### src/rtl/usb_pkg.sv
`default_nettype none
// ============================================================================
// Module : usb_pkg
// Shared PID codes, transaction states and helpers for the transaction path.
// Rev    : 1.0
// ============================================================================
package usb_pkg;

  typedef enum logic [3:0] {
    PID_OUT   = 4'b0001,
    PID_IN    = 4'b1001,
    PID_SETUP = 4'b1101,
    PID_DATA0 = 4'b0011,
    PID_DATA1 = 4'b1011,
    PID_ACK   = 4'b0010,
    PID_NAK   = 4'b1010,
    PID_STALL = 4'b1110
  } usb_pid_e;

  typedef enum logic [1:0] {
    ST_IDLE      = 2'd0,
    ST_WAIT_DATA = 2'd1,
    ST_SEND_HS   = 2'd2
  } txn_state_e;

  function automatic logic is_data_pid(input logic [3:0] pid);
    return (pid == PID_DATA0) || (pid == PID_DATA1);
  endfunction

endpackage
`default_nettype wire

### src/rtl/usb_toggle_tbl.sv
`default_nettype none
// ============================================================================
// Module : usb_toggle_tbl
// Per-endpoint DATA0/DATA1 expectation bits: read, flip, force-to-DATA0.
// Rev    : 1.0
// ============================================================================
module usb_toggle_tbl #(
  parameter int NUM_EP = 4
) (
  input  logic       clk,
  input  logic       rst,
  input  logic [3:0] i_rd_idx,
  input  logic       i_flip_en,
  input  logic [3:0] i_flip_idx,
  input  logic       i_clr_en,
  input  logic [3:0] i_clr_idx,
  output logic       o_rd_val
);

  logic [NUM_EP-1:0] r_bits;
  logic [NUM_EP-1:0] w_clr_mask;
  logic [NUM_EP-1:0] w_flip_mask;
  logic [15:0]       w_all;

  always_comb begin
    w_clr_mask  = '0;
    w_flip_mask = '0;
    for (int i = 0; i < NUM_EP; i++) begin
      if (i_clr_en && (i_clr_idx == 4'(i)))
        w_clr_mask[i] = 1'b1;
      if (i_flip_en && (i_flip_idx == 4'(i)))
        w_flip_mask[i] = 1'b1;
    end
  end

  always_ff @(posedge clk or posedge rst) begin
    if (rst)
      r_bits <= '0;
    else
      r_bits <= (r_bits & ~w_clr_mask) ^ w_flip_mask;
  end

  // Unimplemented endpoints read as DATA0; the controller stalls them anyway.
  assign w_all    = 16'(r_bits);
  assign o_rd_val = w_all[i_rd_idx];

endmodule
`default_nettype wire

### src/rtl/usb_txn_ctrl.sv
`default_nettype none
// ============================================================================
// Module : usb_txn_ctrl
// Device-side OUT/SETUP/IN transaction sequencer with toggle check and handshake.
// Rev    : 1.0
// ============================================================================
module usb_txn_ctrl #(
  parameter int NUM_EP      = 4,
  parameter int TIMEOUT_CYC = 18
) (
  input  logic       clock,
  input  logic       reset,
  input  logic       pkt_valid,
  input  logic [3:0] pkt_pid,
  input  logic [6:0] pkt_addr,
  input  logic [3:0] pkt_endp,
  input  logic       pkt_err,
  input  logic [6:0] dev_addr,
  input  logic       buf_ready,
  input  logic       hs_done,
  output logic       hs_req,
  output logic [3:0] hs_pid,
  output logic       data_commit,
  output logic       data_drop,
  output logic [3:0] txn_endp,
  output logic       timeout,
  output logic       busy
);
  import usb_pkg::*;

  localparam int                 c_tmr_w  = (TIMEOUT_CYC > 1) ? $clog2(TIMEOUT_CYC) : 1;
  localparam logic [c_tmr_w-1:0] c_tc     = c_tmr_w'(TIMEOUT_CYC - 1);
  localparam logic [4:0]         c_num_ep = 5'(NUM_EP);

  txn_state_e         r_state, w_state_nxt;
  logic [c_tmr_w-1:0] r_timer, w_timer_nxt;
  logic [3:0]         r_endp, w_endp_nxt;
  logic               r_setup, w_setup_nxt;
  logic [3:0]         r_hs_pid, w_hs_pid_nxt;
  logic               r_commit, w_commit_nxt;
  logic               r_drop, w_drop_nxt;
  logic               r_timeout, w_timeout_nxt;
  logic               w_flip, w_force, w_tgl, w_addr_hit, w_ep_ok;

  usb_toggle_tbl #(.NUM_EP(NUM_EP)) u_toggle_tbl (
    .clk        (clock),
    .rst        (reset),
    .i_rd_idx   (r_endp),
    .i_flip_en  (w_flip),
    .i_flip_idx (r_endp),
    .i_clr_en   (w_force),
    .i_clr_idx  (pkt_endp),
    .o_rd_val   (w_tgl)
  );

  assign w_addr_hit = pkt_valid && !pkt_err && (pkt_addr == dev_addr);
  assign w_ep_ok    = ({1'b0, r_endp} < c_num_ep);

  always_ff @(posedge clock or posedge reset) begin
    if (reset) begin
      r_state   <= ST_IDLE;
      r_timer   <= '0;
      r_endp    <= '0;
      r_setup   <= 1'b0;
      r_hs_pid  <= '0;
      r_commit  <= 1'b0;
      r_drop    <= 1'b0;
      r_timeout <= 1'b0;
    end else begin
      r_state   <= w_state_nxt;
      r_timer   <= w_timer_nxt;
      r_endp    <= w_endp_nxt;
      r_setup   <= w_setup_nxt;
      r_hs_pid  <= w_hs_pid_nxt;
      r_commit  <= w_commit_nxt;
      r_drop    <= w_drop_nxt;
      r_timeout <= w_timeout_nxt;
    end
  end

  always_comb begin
    w_state_nxt   = r_state;
    w_timer_nxt   = r_timer;
    w_endp_nxt    = r_endp;
    w_setup_nxt   = r_setup;
    w_hs_pid_nxt  = r_hs_pid;
    w_commit_nxt  = 1'b0;
    w_drop_nxt    = 1'b0;
    w_timeout_nxt = 1'b0;
    w_flip        = 1'b0;
    w_force       = 1'b0;
    case (r_state)
      ST_IDLE: begin
        if (w_addr_hit && ((pkt_pid == PID_OUT) || (pkt_pid == PID_SETUP))) begin
          w_endp_nxt  = pkt_endp;
          w_setup_nxt = (pkt_pid == PID_SETUP);
          w_force     = (pkt_pid == PID_SETUP);
          w_timer_nxt = '0;
          w_state_nxt = ST_WAIT_DATA;
        end else if (w_addr_hit && (pkt_pid == PID_IN)) begin
          w_hs_pid_nxt = PID_NAK;
          w_state_nxt  = ST_SEND_HS;
        end
      end
      ST_WAIT_DATA: begin
        // A packet arriving on the terminal-count cycle wins over the timeout.
        if (pkt_valid) begin
          w_state_nxt = ST_IDLE;
          if (is_data_pid(pkt_pid)) begin
            if (pkt_err) begin
              w_drop_nxt = 1'b1;
            end else if (!w_ep_ok) begin
              w_drop_nxt   = 1'b1;
              w_hs_pid_nxt = PID_STALL;
              w_state_nxt  = ST_SEND_HS;
            end else if (w_tgl != pkt_pid[3]) begin
              // Retransmission of a packet already taken: ACK it again.
              w_drop_nxt   = 1'b1;
              w_hs_pid_nxt = PID_ACK;
              w_state_nxt  = ST_SEND_HS;
            end else if (buf_ready || r_setup) begin
              w_commit_nxt = 1'b1;
              w_flip       = 1'b1;
              w_hs_pid_nxt = PID_ACK;
              w_state_nxt  = ST_SEND_HS;
            end else begin
              w_drop_nxt   = 1'b1;
              w_hs_pid_nxt = PID_NAK;
              w_state_nxt  = ST_SEND_HS;
            end
          end
        end else if (r_timer == c_tc) begin
          w_timeout_nxt = 1'b1;
          w_state_nxt   = ST_IDLE;
        end else begin
          w_timer_nxt = r_timer + 1'b1;
        end
      end
      ST_SEND_HS: begin
        if (hs_done)
          w_state_nxt = ST_IDLE;
      end
      default: w_state_nxt = ST_IDLE;
    endcase
  end

  assign hs_req      = (r_state == ST_SEND_HS);
  assign busy        = (r_state != ST_IDLE);
  assign hs_pid      = r_hs_pid;
  assign data_commit = r_commit;
  assign data_drop   = r_drop;
  assign timeout     = r_timeout;
  assign txn_endp    = r_endp;

endmodule
`default_nettype wire

### config.mk
export PLATFORM = ihp-sg13g2
export DESIGN_NAME = usb_txn_ctrl
export DESIGN_NICKNAME = d
export VERILOG_FILES = /design/src/rtl/usb_pkg.sv /design/src/rtl/usb_toggle_tbl.sv /design/src/rtl/usb_txn_ctrl.sv
export SDC_FILE = /design/constraint.sdc
export NUM_CORES = 1
export LEC_CHECK = 0
export BUFFER_PORTS_ARGS = -buffer_cell sg13g2_buf_2
export CAP_MARGIN = 20
export CORE_ASPECT_RATIO = 1.2
export CORE_MARGIN = 24
export CORE_UTILIZATION = 30
export DETAILED_ROUTE_END_ITERATION = 10
export PLACE_DENSITY_LB_ADDON = 0.05
export SYNTH_ARGS = -nofsm -noshare
export SYNTH_HDL_FRONTEND = slang
export SYNTH_SLANG_ARGS = --single-unit
### constraint.sdc
create_clock -name clock -period 1.9 [get_ports clock]
set_clock_uncertainty 0.15 [all_clocks]
set_input_delay 0.19 -clock clock [delete_from_list [all_inputs] [get_ports clock]]
set_output_delay 0.19 -clock clock [all_outputs]
set_load 0.01 [all_outputs]
### Yosys cells after proc, flatten, opt, wreduce, memory -nomap -nowiden

Cells that the tools add are included.

| word-level totals | value |
|---|---|
| bits in registers | 23 |
| input bits | 28 |
| output and inout port bits | 13 |

| cells by class | value |
|---|---|
| add/sub/neg operators | 1 |
| $lt $le $gt $ge | 2 |
| equality and inequality tests | 27 |
| mux-type cells | 50 |
| bitwise logic cells | 3 |
| reduce and logical (&&, ||, !) cells | 25 |

Operators by type and width:

| operator | number |
|---|---|
| 4-bit two-way mux | 8 |
| 1-bit two-way mux | 28 |
| 4-bit by 2-bit equality test with 1-bit output, second input constant | 5 |
| 2-bit inequality test, second input constant | 9 |
| 5-bit two-way mux | 3 |
| 2-bit two-way mux | 7 |
| 4-bit by 1-bit equality test with 1-bit output, second input constant | 3 |
| 4-bit equality test, second input constant | 3 |
| 1-bit logical AND | 12 |
| 5-bit case mux with 2 select lines | 1 |
| 4-bit logical NOT | 2 |
| 4-bit case mux with 2 select lines | 1 |
| 7-bit equality test | 1 |
| 3-bit inequality test, second input constant | 2 |
| 2-bit case mux with 3 select lines | 1 |
| 6-bit AND reduction | 1 |
| 5-bit by 1-bit adder with 5-bit output, second input constant | 1 |
| 5-bit equality test, second input constant | 1 |
| 4-bit by 5-bit < comparator with 1-bit output, second input constant | 1 |
| 4-bit bitwise AND | 1 |
| 1-bit binary-select mux with 4-bit select | 1 |
| 4-bit by 3-bit < comparator with 1-bit output, second input constant | 1 |
| 4-bit inverter | 1 |
| 4-bit AND reduction | 1 |
| 10 further kinds | 13 |

### Logic depth before layout (Yosys ltp)

Gate-level depths: netlist (run 1).

| logic depth | value |
|---|---|
| word-level depth | 12 |
| gate-level depth with buffers | 6 |
| depth with buffers taken out | 5 |

### By module

From an unflattened synthesis (run 1), not the netlist that was laid out.

| second synthesis, totals | value |
|---|---|
| cells, all modules | 139 |
| area total of the unflattened synthesis | 2320.6 µm² |

Modules (own cells, without submodules):

| module | instances | cells an instance | area each (µm²) | sequential area each (µm²) |
|---|---|---|---|---|
| usb_txn_ctrl | 1 | 109 | 1836.1 | 881.8 |
| usb_toggle_tbl | 1 | 30 | 484.4 | 196.0 |

### Worst setup path before layout (run 1)

Ideal clock, no wire load.

| timing path | value |
|---|---|
| path type | reg-to-reg |
| start point | register r_state[0] |
| end point | register r_endp[1] (netlist: txn_endp[1]) |
| library setup time | 0.122 ns |
| data arrival time | 1.032 ns |
| setup slack | 0.596 ns |
| stages on the path, launching flop included | 6 |
| path buffers | 1 |
| path through | dfrbpq_1 -> or2_1 -> buf_4 -> or2_1 -> nor4_2 -> mux2_1 |

| between the ends | value |
|---|---|
| cells in the longest elaborated chain, start to end | 2 |

RTL lines:

| element | RTL line | text |
|---|---|---|
| start: declaration | usb_txn_ctrl.sv:35 | `txn_state_e r_state, w_state_nxt;` |
| start signal: assignment | usb_txn_ctrl.sv:70 | `r_state <= w_state_nxt;` |
| 2-bit logical NOT | usb_txn_ctrl.sv:92 | `case (r_state)` |
| 2-bit AND reduction (no source line) | - |  |
| end signal: assignment | usb_txn_ctrl.sv:72 | `r_endp <= w_endp_nxt;` |
| end: declaration | usb_txn_ctrl.sv:37 | `logic [3:0] r_endp, w_endp_nxt;` |

No other way between the ends.
A chain may end at the register's enable or synchronous reset.

### Worst setup path in the final report (run 1)

| timing path | value |
|---|---|
| start point | register r_endp[1] (netlist: txn_endp[1]) |
| end point | register u_toggle_tbl.r_bits[2] |

| between the ends | value |
|---|---|
| cells in the longest elaborated chain, start to end | 12 |
| elaborated cells between the ends (all ways) | 14 |

RTL lines:

| element | RTL line | text |
|---|---|---|
| 1-bit binary-select mux with 4-bit select | usb_toggle_tbl.sv:45 | `assign o_rd_val = w_all[i_rd_idx];` |
| 1-bit two-way mux (implied by the code) | usb_toggle_tbl.sv:45 |  |
| 1-bit inequality test | usb_txn_ctrl.sv:116 | `end else if (w_tgl != pkt_pid[3]) begin` |
| 1-bit two-way mux | usb_txn_ctrl.sv:116 |  |
| 1-bit two-way mux (*) | usb_txn_ctrl.sv:112 | `end else if (!w_ep_ok) begin` |
| 1-bit two-way mux (*) | usb_txn_ctrl.sv:110 | `if (pkt_err) begin` |
| 1-bit two-way mux (*) | usb_txn_ctrl.sv:109 | `if (is_data_pid(pkt_pid)) begin` |
| 1-bit two-way mux (*) | usb_txn_ctrl.sv:107 | `if (pkt_valid) begin` |
| 1-bit two-way mux (*) | usb_txn_ctrl.sv:92 |  |
| named net u_toggle_tbl.i_flip_en | usb_toggle_tbl.sv:13 | `input logic i_flip_en,` |
| 1-bit logical AND (*) | usb_toggle_tbl.sv:31 | `if (i_flip_en && (i_flip_idx == 4'(i)))` |
| 1-bit two-way mux (*) | usb_toggle_tbl.sv:31 |  |
| 4-bit bitwise XOR (*) | usb_toggle_tbl.sv:40 | `r_bits <= (r_bits & ~w_clr_mask) ^ w_flip_mask;` |
| end signal: assignment | usb_toggle_tbl.sv:40 |  |
| end: declaration | usb_toggle_tbl.sv:20 | `logic [NUM_EP-1:0] r_bits;` |

Mark *: on every way through the listed nets, which the timed path passes. The rest lies on a longest branch. The select of a mux whose other input is x is not followed.

==> flow_summary.json, run 1 <==
{
  "path_cells": "mux4_1, xor2_1, nor3_2, nand3b_1, xor2_1",
  "min_period_ns": 1.48,
  "yosys-top-cells-count": "22 x dfrbpq_1, 13 x xor2_1, 11 x nor2_1",
  "clk-insertion-delay-late_ns": 0.19,
  "fin_setup_tns_ns": 0,
  "vias": 1097,
  "synth_area_leaders": "dfrbpq_1 47%, xor2_1 8.1%, mux2_1 3.9%, o21ai_1 3.9%, nor2_1 3.4%",
  "post-cts-setup-buffers": 0,
  "clock-root-buffer": "buf_4",
  "ctsHoldBuffers": 0,
  "yosys_warnings": 1,
  "synth_most_common_cell": "dfrbpq_1",
  "slowest_stage": "mux4_1",
  "worst-path-buf-inv": 0,
  "final-setup-viol-count": 0,
  "grt.total_usage_pct": 3.90,
  "critPathLaunchType": "flip-flop",
  "drv_fanout": 0,
  "status": "completed",
  "dp_hpwl_um": 4340,
  "r2r_end": "u_toggle_tbl.r_bits[2]",
  "utilization_pct": 38.0,
  "dieArea_um2": 18500,
  "grt_max_degree": 9,
  "relSlewSlack_pct": 83.0,
  "antenna_cells": 0,
  "final_layout_size_suffix_gt1_share_pct": 25.4,
  "cts_sinks": 22,
  "grt_setup_unrepaired": "no",
  "avgSynthCellArea_um2": 16.9,
  "ys.flop_type": "dfrbpq_1",
  "area_growth_pct": 19.2,
  "crit_required_ns": 1.82,
  "dr.first_iter.drc_count": 43,
  "r2r-start": "txn_endp[1]",
  "viasPerCell": 5.93,
  "fin_nets": 213,
  "whs_endpoint": "data_drop",
  "finalHoldViolations": 0,
  "fmax_mhz": 676,
  "arrival_ns": 1.40,
  "synth-seq-cells": 22,
  "taps": 0,
  "period_share_pct": 77.8,
  "core_um2": 7270,
  "cts_buffers": 5,
  "grt_overflow": 0,
  "wl_per_cell_um": 27.7,
  "finalWirelength_um": 5120,
  "gp_congestion": 0.545,
  "synth_top_area_cell": "dfrbpq_1",
  "clk_path_buf_depth": 2,
  "grt_antenna_before_repair": 0,
  "first_pass_iters": 4,
  "synth_top_cell_area_share_pct": 46.5,
  "cts_resized": 0,
  "h-tree-depth": 2,
  "reg2reg_setup_slack_ns": 0.42,
  "cellPowerDensity_nw_per_um2": 329,
  "drv_cap": 0,
  "max-vdd-ir-drop_mv": 3.86,
  "fp.dieW_um": 128,
  "fp.dieH_um": 144,
  "io_buffers": 39,
  "hold_start": "pkt_pid[0]",
  "ys_seq_area_share_pct": 46.5,
  "cp_max_fo": 7,
  "syn_nets": 165,
  "drc": 0,
  "rows": 24,
  "min_path_type": "primary input to flip-flop",
  "crit_top_cell": "xor2_1",
  "ff2ff_path_depth": 5,
  "cp_slowest_stage_delay_ns": 0.31,
  "p_leak_nw": 290,
  "initial_utilization_pct": 31.9,
  "yosysUniqueCellTypes": 28,
  "antenna_left": 0,
  "cts_tree": "done",
  "holdPathStages": 3,
  "clk_pin_slew_ns": 0.04,
  "crit_type": "flip-flop to flip-flop",
  "end_kind": "flip-flop",
  "grt_pass1_vias": 1214,
  "cp_top_family": "simple AND/OR/NAND/NOR gates",
  "num_io_pins": 41,
  "synth_cells": 137,
  "tightest_slew_ns": 0.427,
  "grt_pass1_wl_um": 7820,
  "drv_slew": 0,
  "netlist_area_um2": 2320
}
[worst max path at each step]
stage | start | endpoint | slack (ns) | depth (start not counted)
floorplan | r_state[0] | txn_endp[1] | 0.60 | 5
global placement | pkt_addr[1] | u_toggle_tbl.r_bits[2] | 0.40 | 6
detailed placement | pkt_addr[2] | u_toggle_tbl.r_bits[2] | 0.38 | 6
CTS | r_state[0] | r_timer[3] | 0.40 | 5
global route | r_state[0] | r_timer[2] | 0.29 | 5
finish | txn_endp[1] | u_toggle_tbl.r_bits[2] | 0.42 | 5
[final cells by class]
class,instances,area (µm²)
clock buffers,5,72.6
clock inverters,2,10.9
fillers,486,4510
inverters,7,38.1
multi-input cells,105,1170
flip-flops and latches,22,1080
tie cells,1,7.26
repair buffers,43,383
[metal layers]
layer   part of all wire [%]  wire, µm  up-vias  track usage, %
Metal1                     -         -      602               -
Metal2                    51      2590      493            8.90
Metal3                    49      2510        2            6.88
Metal4                  0.25        13        0               0
Metal5                     0         0        -               0
[where the power goes]
part | internal (mW) | total [mW] | switching (mW)
clock | 0.100 | 0.202 | 0.102
combinational | 0.0371 | 0.0758 | 0.0387
sequential | 0.624 | 0.630 | 0.00578
[state kept, by name, summed over array words and instances (netlist names)]
signal / cells
txn_endp: 4
r_state: 2
r_setup: 1
hs_pid: 3
data_commit: 1
r_timer: 5
data_drop: 1
timeout: 1
u_toggle_tbl.r_bits: 4
[worst register-to-register path: cells and delay by family, from the launching register on]
family	cells	stage delay, ns
AND/OR/NAND/NOR	2	0.36
XOR/XNOR	2	0.25
multiplexers	1	0.31
flip-flops	1	0.28
[cell families after synthesis]
| family | count (synthesis) | share of synthesized area [%] |
|---|---|---|
| other cells | 1 | 0.313 |
| buf+inv | 9 | 2.58 |
| xor+xnor | 13 | 8.14 |
| simple gates | 66 | 28.2 |
| compound gates | 20 | 8.69 |
| mux | 6 | 5.56 |
| flops | 22 | 46.5 |
[cells in the final DEF (no fill, tap or decap), types with 3 or more instances in the layout]
master    count
a21o_1        5
a21oi_1       4
and2_1        3
buf_1         4
buf_2        39
buf_4         5
dfrbpq_1     22
inv_1         9
mux2_1        5
nand2_1       7
nand2b_1      7
nand3_1       4
nand4_1       7
nor2_1       11
nor2b_1       4
nor3_1        5
nor4_1        4
o21ai_1      10
or2_1         3
or4_1         3
xor2_1       13
[through the flow]
step | area (µm²) | total power [mW] | setup slack (ns) | hold slack [ns] | std cells
after detailed placement | 2680 | 0.714 | 0.382 | 0.127 | 178
after CTS | 2760 | 0.918 | 0.401 | 0.0306 | 185
after floorplan | 2320 | 0.676 | 0.596 | 0.139 | 137
after global placement | 2680 | 0.713 | 0.396 | 0.122 | 178
after global routing | 2760 | 0.945 | 0.293 | 0.0346 | 185
final | 2760 | 0.908 | 0.422 | 0.0368 | 185
Power figures use the tool's default switching activity.
==> inputs of run 2 (changes only) <==
==> constraint.sdc (replaced) <==
create_clock -name clock -period 1.46 [get_ports clock]
set_clock_uncertainty 0.15 [all_clocks]
set_input_delay 0.146 -clock clock [delete_from_list [all_inputs] [get_ports clock]]
set_output_delay 0.146 -clock clock [all_outputs]
set_load 0.01 [all_outputs]
==> run 2 against run 1 <==
- final cell count up 4.3%
- cell area rose by 3.1%
- first-iteration DRC count increased by 7.0%
- largest power group unchanged
- critical path depth stayed put
- non-clock buffer count increased by 8
- fmax grew 11%
- total power up 32%
- critical path type unchanged
- worst hold slack got worse by 0.025 ns
- largest cell class unchanged
==> flow_summary.json, run 2 (synthesized netlist as in run 1, its figures left out) <==
{
  "clk_pin_slew_ns": 0.05,
  "antenna_left": 0,
  "fin_setup_tns_ns": 0,
  "intPower_uw": 994,
  "clkPwrFrac_pct": 22.8,
  "clock-root-buffer": "buf_4",
  "seqPwrFrac_pct": 68.5,
  "antenna_cells": 0,
  "arrival_ns": 1.26,
  "drv_fanout": 0,
  "grt.total_usage_pct": 3.99,
  "area_growth_pct": 22.9,
  "grt_pass1_vias": 1216,
  "p_leak_nw": 287,
  "wl_metal4_um": 14,
  "fp.dieW_um": 128,
  "dp_hpwl_um": 4330,
  "fill_cells": 471,
  "tightest_slew_ns": 0.189,
  "mostFrequentLayoutCells": "40 x buf_2, 22 x dfrbpq_1, 13 x xor2_1",
  "dp.cells": 184,
  "post-cts-setup-buffers": 0,
  "core_um2": 7270,
  "cts_buffers": 5,
  "initial_utilization_pct": 31.9,
  "largest_reg_flops": 5,
  "finalWirelength_um": 5230,
  "wl_per_cell_um": 27.1,
  "cts_sinks": 22,
  "sw_frac_of_total_pct": 16.8,
  "num_io_pins": 41,
  "cp_max_fo": 5,
  "clk-insertion-delay-late_ns": 0.19,
  "finalHoldViolations": 0,
  "fmax_mhz": 748,
  "clk_path_buf_depth": 2,
  "first_pass_iters": 4,
  "period_share_pct": 91.5,
  "min_period_ns": 1.34,
  "grt_overflow": 0,
  "cp_slowest_stage_delay_ns": 0.25,
  "slowest_stage": "mux4_1",
  "fin_cells": 193,
  "dr_wl_metal3_um": 2600,
  "dr.first_iter.drc_count": 46,
  "critPathLaunchType": "flip-flop",
  "viasPerCell": 5.74,
  "min_path_type": "primary input to flip-flop",
  "grt_pass1_wl_um": 8050,
  "dieArea_um2": 18500,
  "drv_slew": 0,
  "crit_required_ns": 1.38,
  "fin_nets": 221,
  "cellPowerDensity_nw_per_um2": 420,
  "gp_congestion": 0.550,
  "end_kind": "flip-flop",
  "wl_metal2_um": 2610,
  "max-vdd-ir-drop_mv": 3.39,
  "h-tree-depth": 2,
  "cts_tree": "done",
  "vias": 1107,
  "grt_antenna_before_repair": 0,
  "grt_setup_unrepaired": "no",
  "switching_power_uw": 201,
  "final_common_cell": "buf_2",
  "pwr-share-comb_pct": 8.7,
  "top_layer": "Metal4",
  "crit_type": "flip-flop to flip-flop",
  "path_cells": "mux4_1, xor2_1, nor3_2, nand3b_1, xor2_1",
  "crit_top_cell": "xor2_1",
  "taps": 0,
  "relSlewSlack_pct": 92.4,
  "rows": 24,
  "io_buffers": 39,
  "drc": 0,
  "status": "completed",
  "final_layout_size_suffix_gt1_share_pct": 25.4,
  "final-setup-viol-count": 0,
  "drv_cap": 0,
  "grt_max_degree": 9,
  "regMostFlops": "r_timer",
  "fp.dieH_um": 144
}
run 2: cell types whose count changed in the layout (fill, tap and decap cells not counted):
cell	previous run	this run
buf_1	4	8
dlygate4sd3_1	0	2
buf_2	39	40
buf_4	5	6
run 2: worst paths after layout:
kind / endpoint / start / cells past startpoint / slack [ns]
setup / recovery: u_toggle_tbl.r_bits[2] / txn_endp[1] / 5 / 0.12
hold reg to reg: hs_pid[1] / hs_pid[1] / 1 / 0.14
hold / removal: r_state[1] / hs_done / 3 / 0.01
max in group asynchronous: hs_pid[3] / reset / 3 / 0.79
setup reg to reg: u_toggle_tbl.r_bits[2] / txn_endp[1] / 5 / 0.12
min in group asynchronous: r_state[0] / reset / 2 / 0.14
run 2: layout make-up:
| cell class | instances | area (µm²) | area share [%] |
|---|---|---|---|
| Inverter | 7 | 38.1 | 1.34 |
| Multi-Input combinational cell | 105 | 1170 | 41.2 |
| Timing Repair Buffer | 51 | 468 | 16.4 |
| Tie cell | 1 | 7.26 | 0.255 |
| Clock buffer | 5 | 72.6 | 2.55 |
| Clock inverter | 2 | 10.9 | 0.382 |
| Sequential cell | 22 | 1080 | 37.9 |
run 2: what timing repair did:
item	CTS	global route
hold endpoints to repair	2	0
gates resized for setup	0	1
hold buffers	2	0
setup endpoints to repair	0	1
run 2: stage by stage:
step	setup slack, ns	power [mW]	hold WS, ns	utilization (%)	instance area (µm²)
detailed placement	0.0969	0.929	0.123	37.5	2730
global route	0.0168	1.24	0.0160	39.1	2850
CTS	0.106	1.20	0.00492	39.1	2840
finish	0.123	1.19	0.0115	39.1	2850
floorplan	0.156	0.880	0.100	-	2320
global placement	0.112	0.929	0.123	37.5	2730
run 2: routing by layer:
metal	vias up	track usage (%)
Metal5	-	0
Metal2	490	8.78
Metal4	0	0
Metal3	4	7.27
Metal1	613	-
run 2: critical path: cells and delay by family, from the launching register on:
family / cells / cell delay [ns]
flip-flops: 1 / 0.21
XOR/XNOR: 2 / 0.25
multiplexers: 1 / 0.25
AND/OR/NAND/NOR: 2 / 0.35
run 2: power groups by stage:
| stage | logic (mW) | registers, mW | clock network (mW) |
|---|---|---|---|
| 2_1_floorplan | 0.0515 | 0.828 | 0 |
| 3_3_place_gp | 0.100 | 0.829 | 0 |
| 3_5_place_dp | 0.101 | 0.829 | 0 |
| 4_1_cts | 0.105 | 0.818 | 0.281 |
| 5_1_grt | 0.117 | 0.818 | 0.303 |
| 6_report | 0.104 | 0.818 | 0.272 |
==> inputs of run 3 (changes only) <==
--- a/config.mk
+++ b/config.mk
@@ -11,6 +11,7 @@
 export CORE_MARGIN = 24
 export CORE_UTILIZATION = 30
 export DETAILED_ROUTE_END_ITERATION = 10
+export HOLD_SLACK_MARGIN = 0.1
 export PLACE_DENSITY_LB_ADDON = 0.05
 export SYNTH_ARGS = -nofsm -noshare
 export SYNTH_HDL_FRONTEND = slang
==> run 3 against run 2 <==
- cell area is 6.5% higher
- fmax decreased by 2.8%
- register-to-register slack about the same
==> flow_summary.json, run 3 (synthesized netlist as in run 1, its figures left out) <==
{
  "largest_reg_flops": 5,
  "taps": 0,
  "cellPowerDensity_nw_per_um2": 399,
  "ff2ff_path_depth": 5,
  "grt.total_usage_pct": 4.06,
  "fin_nets": 232,
  "r2r_end": "u_toggle_tbl.r_bits[2]",
  "first_pass_iters": 4,
  "antenna_left": 0,
  "period_share_pct": 94.2,
  "final_common_cell": "buf_2",
  "path_cells": "dlygate4sd3_1, nand2b_1, or4_1, nor4_2, buf_8, o21ai_1, a21o_1",
  "hold_start": "buf_ready",
  "dieArea_um2": 18500,
  "drv_slew": 0,
  "dp.cells": 184,
  "p_total_mw": 1.21,
  "clk_path_buf_depth": 2,
  "wl_per_cell_um": 26.0,
  "finalWirelength_um": 5310,
  "dp_hpwl_um": 4330,
  "grt_antenna_before_repair": 0,
  "cp_slowest_stage_delay_ns": 0.38,
  "min_path_type": "primary input to flip-flop",
  "cts_buffers": 5,
  "crit_required_ns": 1.39,
  "holdPathStages": 4,
  "grt_pass1_vias": 1260,
  "gp_congestion": 0.550,
  "fp.dieH_um": 144,
  "min_period_ns": 1.38,
  "end_kind": "flip-flop",
  "drc": 0,
  "core_um2": 7270,
  "clk-insertion-delay-late_ns": 0.19,
  "antenna_cells": 0,
  "cts_sinks": 22,
  "grt_pass1_wl_um": 8260,
  "regMostFlops": "r_timer",
  "cp_top_family": "buffers and inverters",
  "dr.first_iter.drc_count": 36,
  "drv_fanout": 0,
  "h-tree-depth": 2,
  "arrival_ns": 1.30,
  "dr_wl_metal3_um": 2630,
  "final_layout_size_suffix_gt1_share_pct": 23.5,
  "num_io_pins": 41,
  "mostFrequentLayoutCells": "38 x buf_2, 22 x dfrbpq_1, 13 x xor2_1",
  "viasPerCell": 5.61,
  "grt_setup_unrepaired": "no",
  "grt_overflow": 0,
  "fp.dieW_um": 128,
  "wl_metal2_um": 2640,
  "vias": 1145,
  "cp_max_fo": 7,
  "utilization_pct": 41.7,
  "initial_utilization_pct": 31.9,
  "tightest_slew_ns": 0.187,
  "final-setup-viol-count": 0,
  "clk_pin_slew_ns": 0.05,
  "whs_endpoint": "hs_pid[3]",
  "fin_cells": 204,
  "critPathLaunchType": "primary input",
  "crit_type": "primary input to flip-flop",
  "clock-root-buffer": "buf_4",
  "r2r-start": "txn_endp[1]",
  "cts_tree": "done",
  "reg2reg_setup_slack_ns": 0.13,
  "fin_setup_tns_ns": 0,
  "slowest_stage": "dlygate4sd3_1",
  "grt_max_degree": 9,
  "relSlewSlack_pct": 92.5,
  "pre_cts_ws_ns": 0.0969,
  "area_growth_pct": 30.9,
  "io_buffers": 39,
  "wl_metal4_um": 35,
  "rows": 24,
  "worst-path-buf-inv": 2,
  "drv_cap": 0,
  "max-vdd-ir-drop_mv": 4.53,
  "fill_cells": 462,
  "p_leak_nw": 279,
  "status": "completed",
  "setup_ws_ns": 0.0847,
  "finalHoldViolations": 0,
  "fmax_mhz": 727
}
-- run 3: routing by layer --
layer	global-route usage, %	part of all wire, %	vias to the layer above
Metal1	-	-	637
Metal2	9.04	50	496
Metal3	7.33	50	12
Metal4	0	0.66	0
Metal5	0	0	-
-- run 3: power breakdown --
part / total (mW) / switching, mW / internal (mW)
logic: 0.119 / 0.0547 / 0.0647
clock network: 0.271 / 0.140 / 0.131
registers: 0.818 / 0.00667 / 0.811
-- run 3: how the worst max path moves through the flow --
stage | from | endpoint | cells after the start
finish | pkt_pid[0] | r_timer[2] | 7
floorplan | r_state[0] | txn_endp[1] | 5
detailed placement | pkt_addr[2] | u_toggle_tbl.r_bits[0] | 7
global placement | pkt_addr[2] | u_toggle_tbl.r_bits[0] | 7
CTS | pkt_pid[2] | u_toggle_tbl.r_bits[0] | 8
global route | pkt_pid[0] | hs_pid[2] | 6
-- run 3: cell type report --
type	count	area (µm²)	share of cell area [%]
Multi-Input combinational cell	105	1180	39.0
Sequential cell	22	1080	35.5
Timing Repair Buffer	62	642	21.2
Clock buffer	5	72.6	2.39
Inverter	7	38.1	1.26
Clock inverter	2	10.9	0.359
Tie cell	1	7.26	0.239
-- run 3: worst reg2reg max path: cells and delay by family (launching register included) --
kind             cells  stage delay, ns
multiplexers         1            0.24
flip-flops           1            0.21
AND/OR/NAND/NOR      2            0.34
XOR/XNOR             2            0.26
-- run 3: what timing repair did --
action                                 in CTS  in global routing
resized for setup                           0                  4
setup buffers                               0                  3
hold buffers                               11                  2
endpoints found under the hold margin      11                  2
setup endpoints to repair                   0                 12
-- run 3: per-stage QoR --
step / hold WS [ns] / instance area (µm²)
floorplan: 0.100 / 2320
global placement: 0.123 / 2730
detailed placement: 0.123 / 2730
CTS: 0.117 / 2990
global route: 0.114 / 3030
finish: 0.115 / 3030
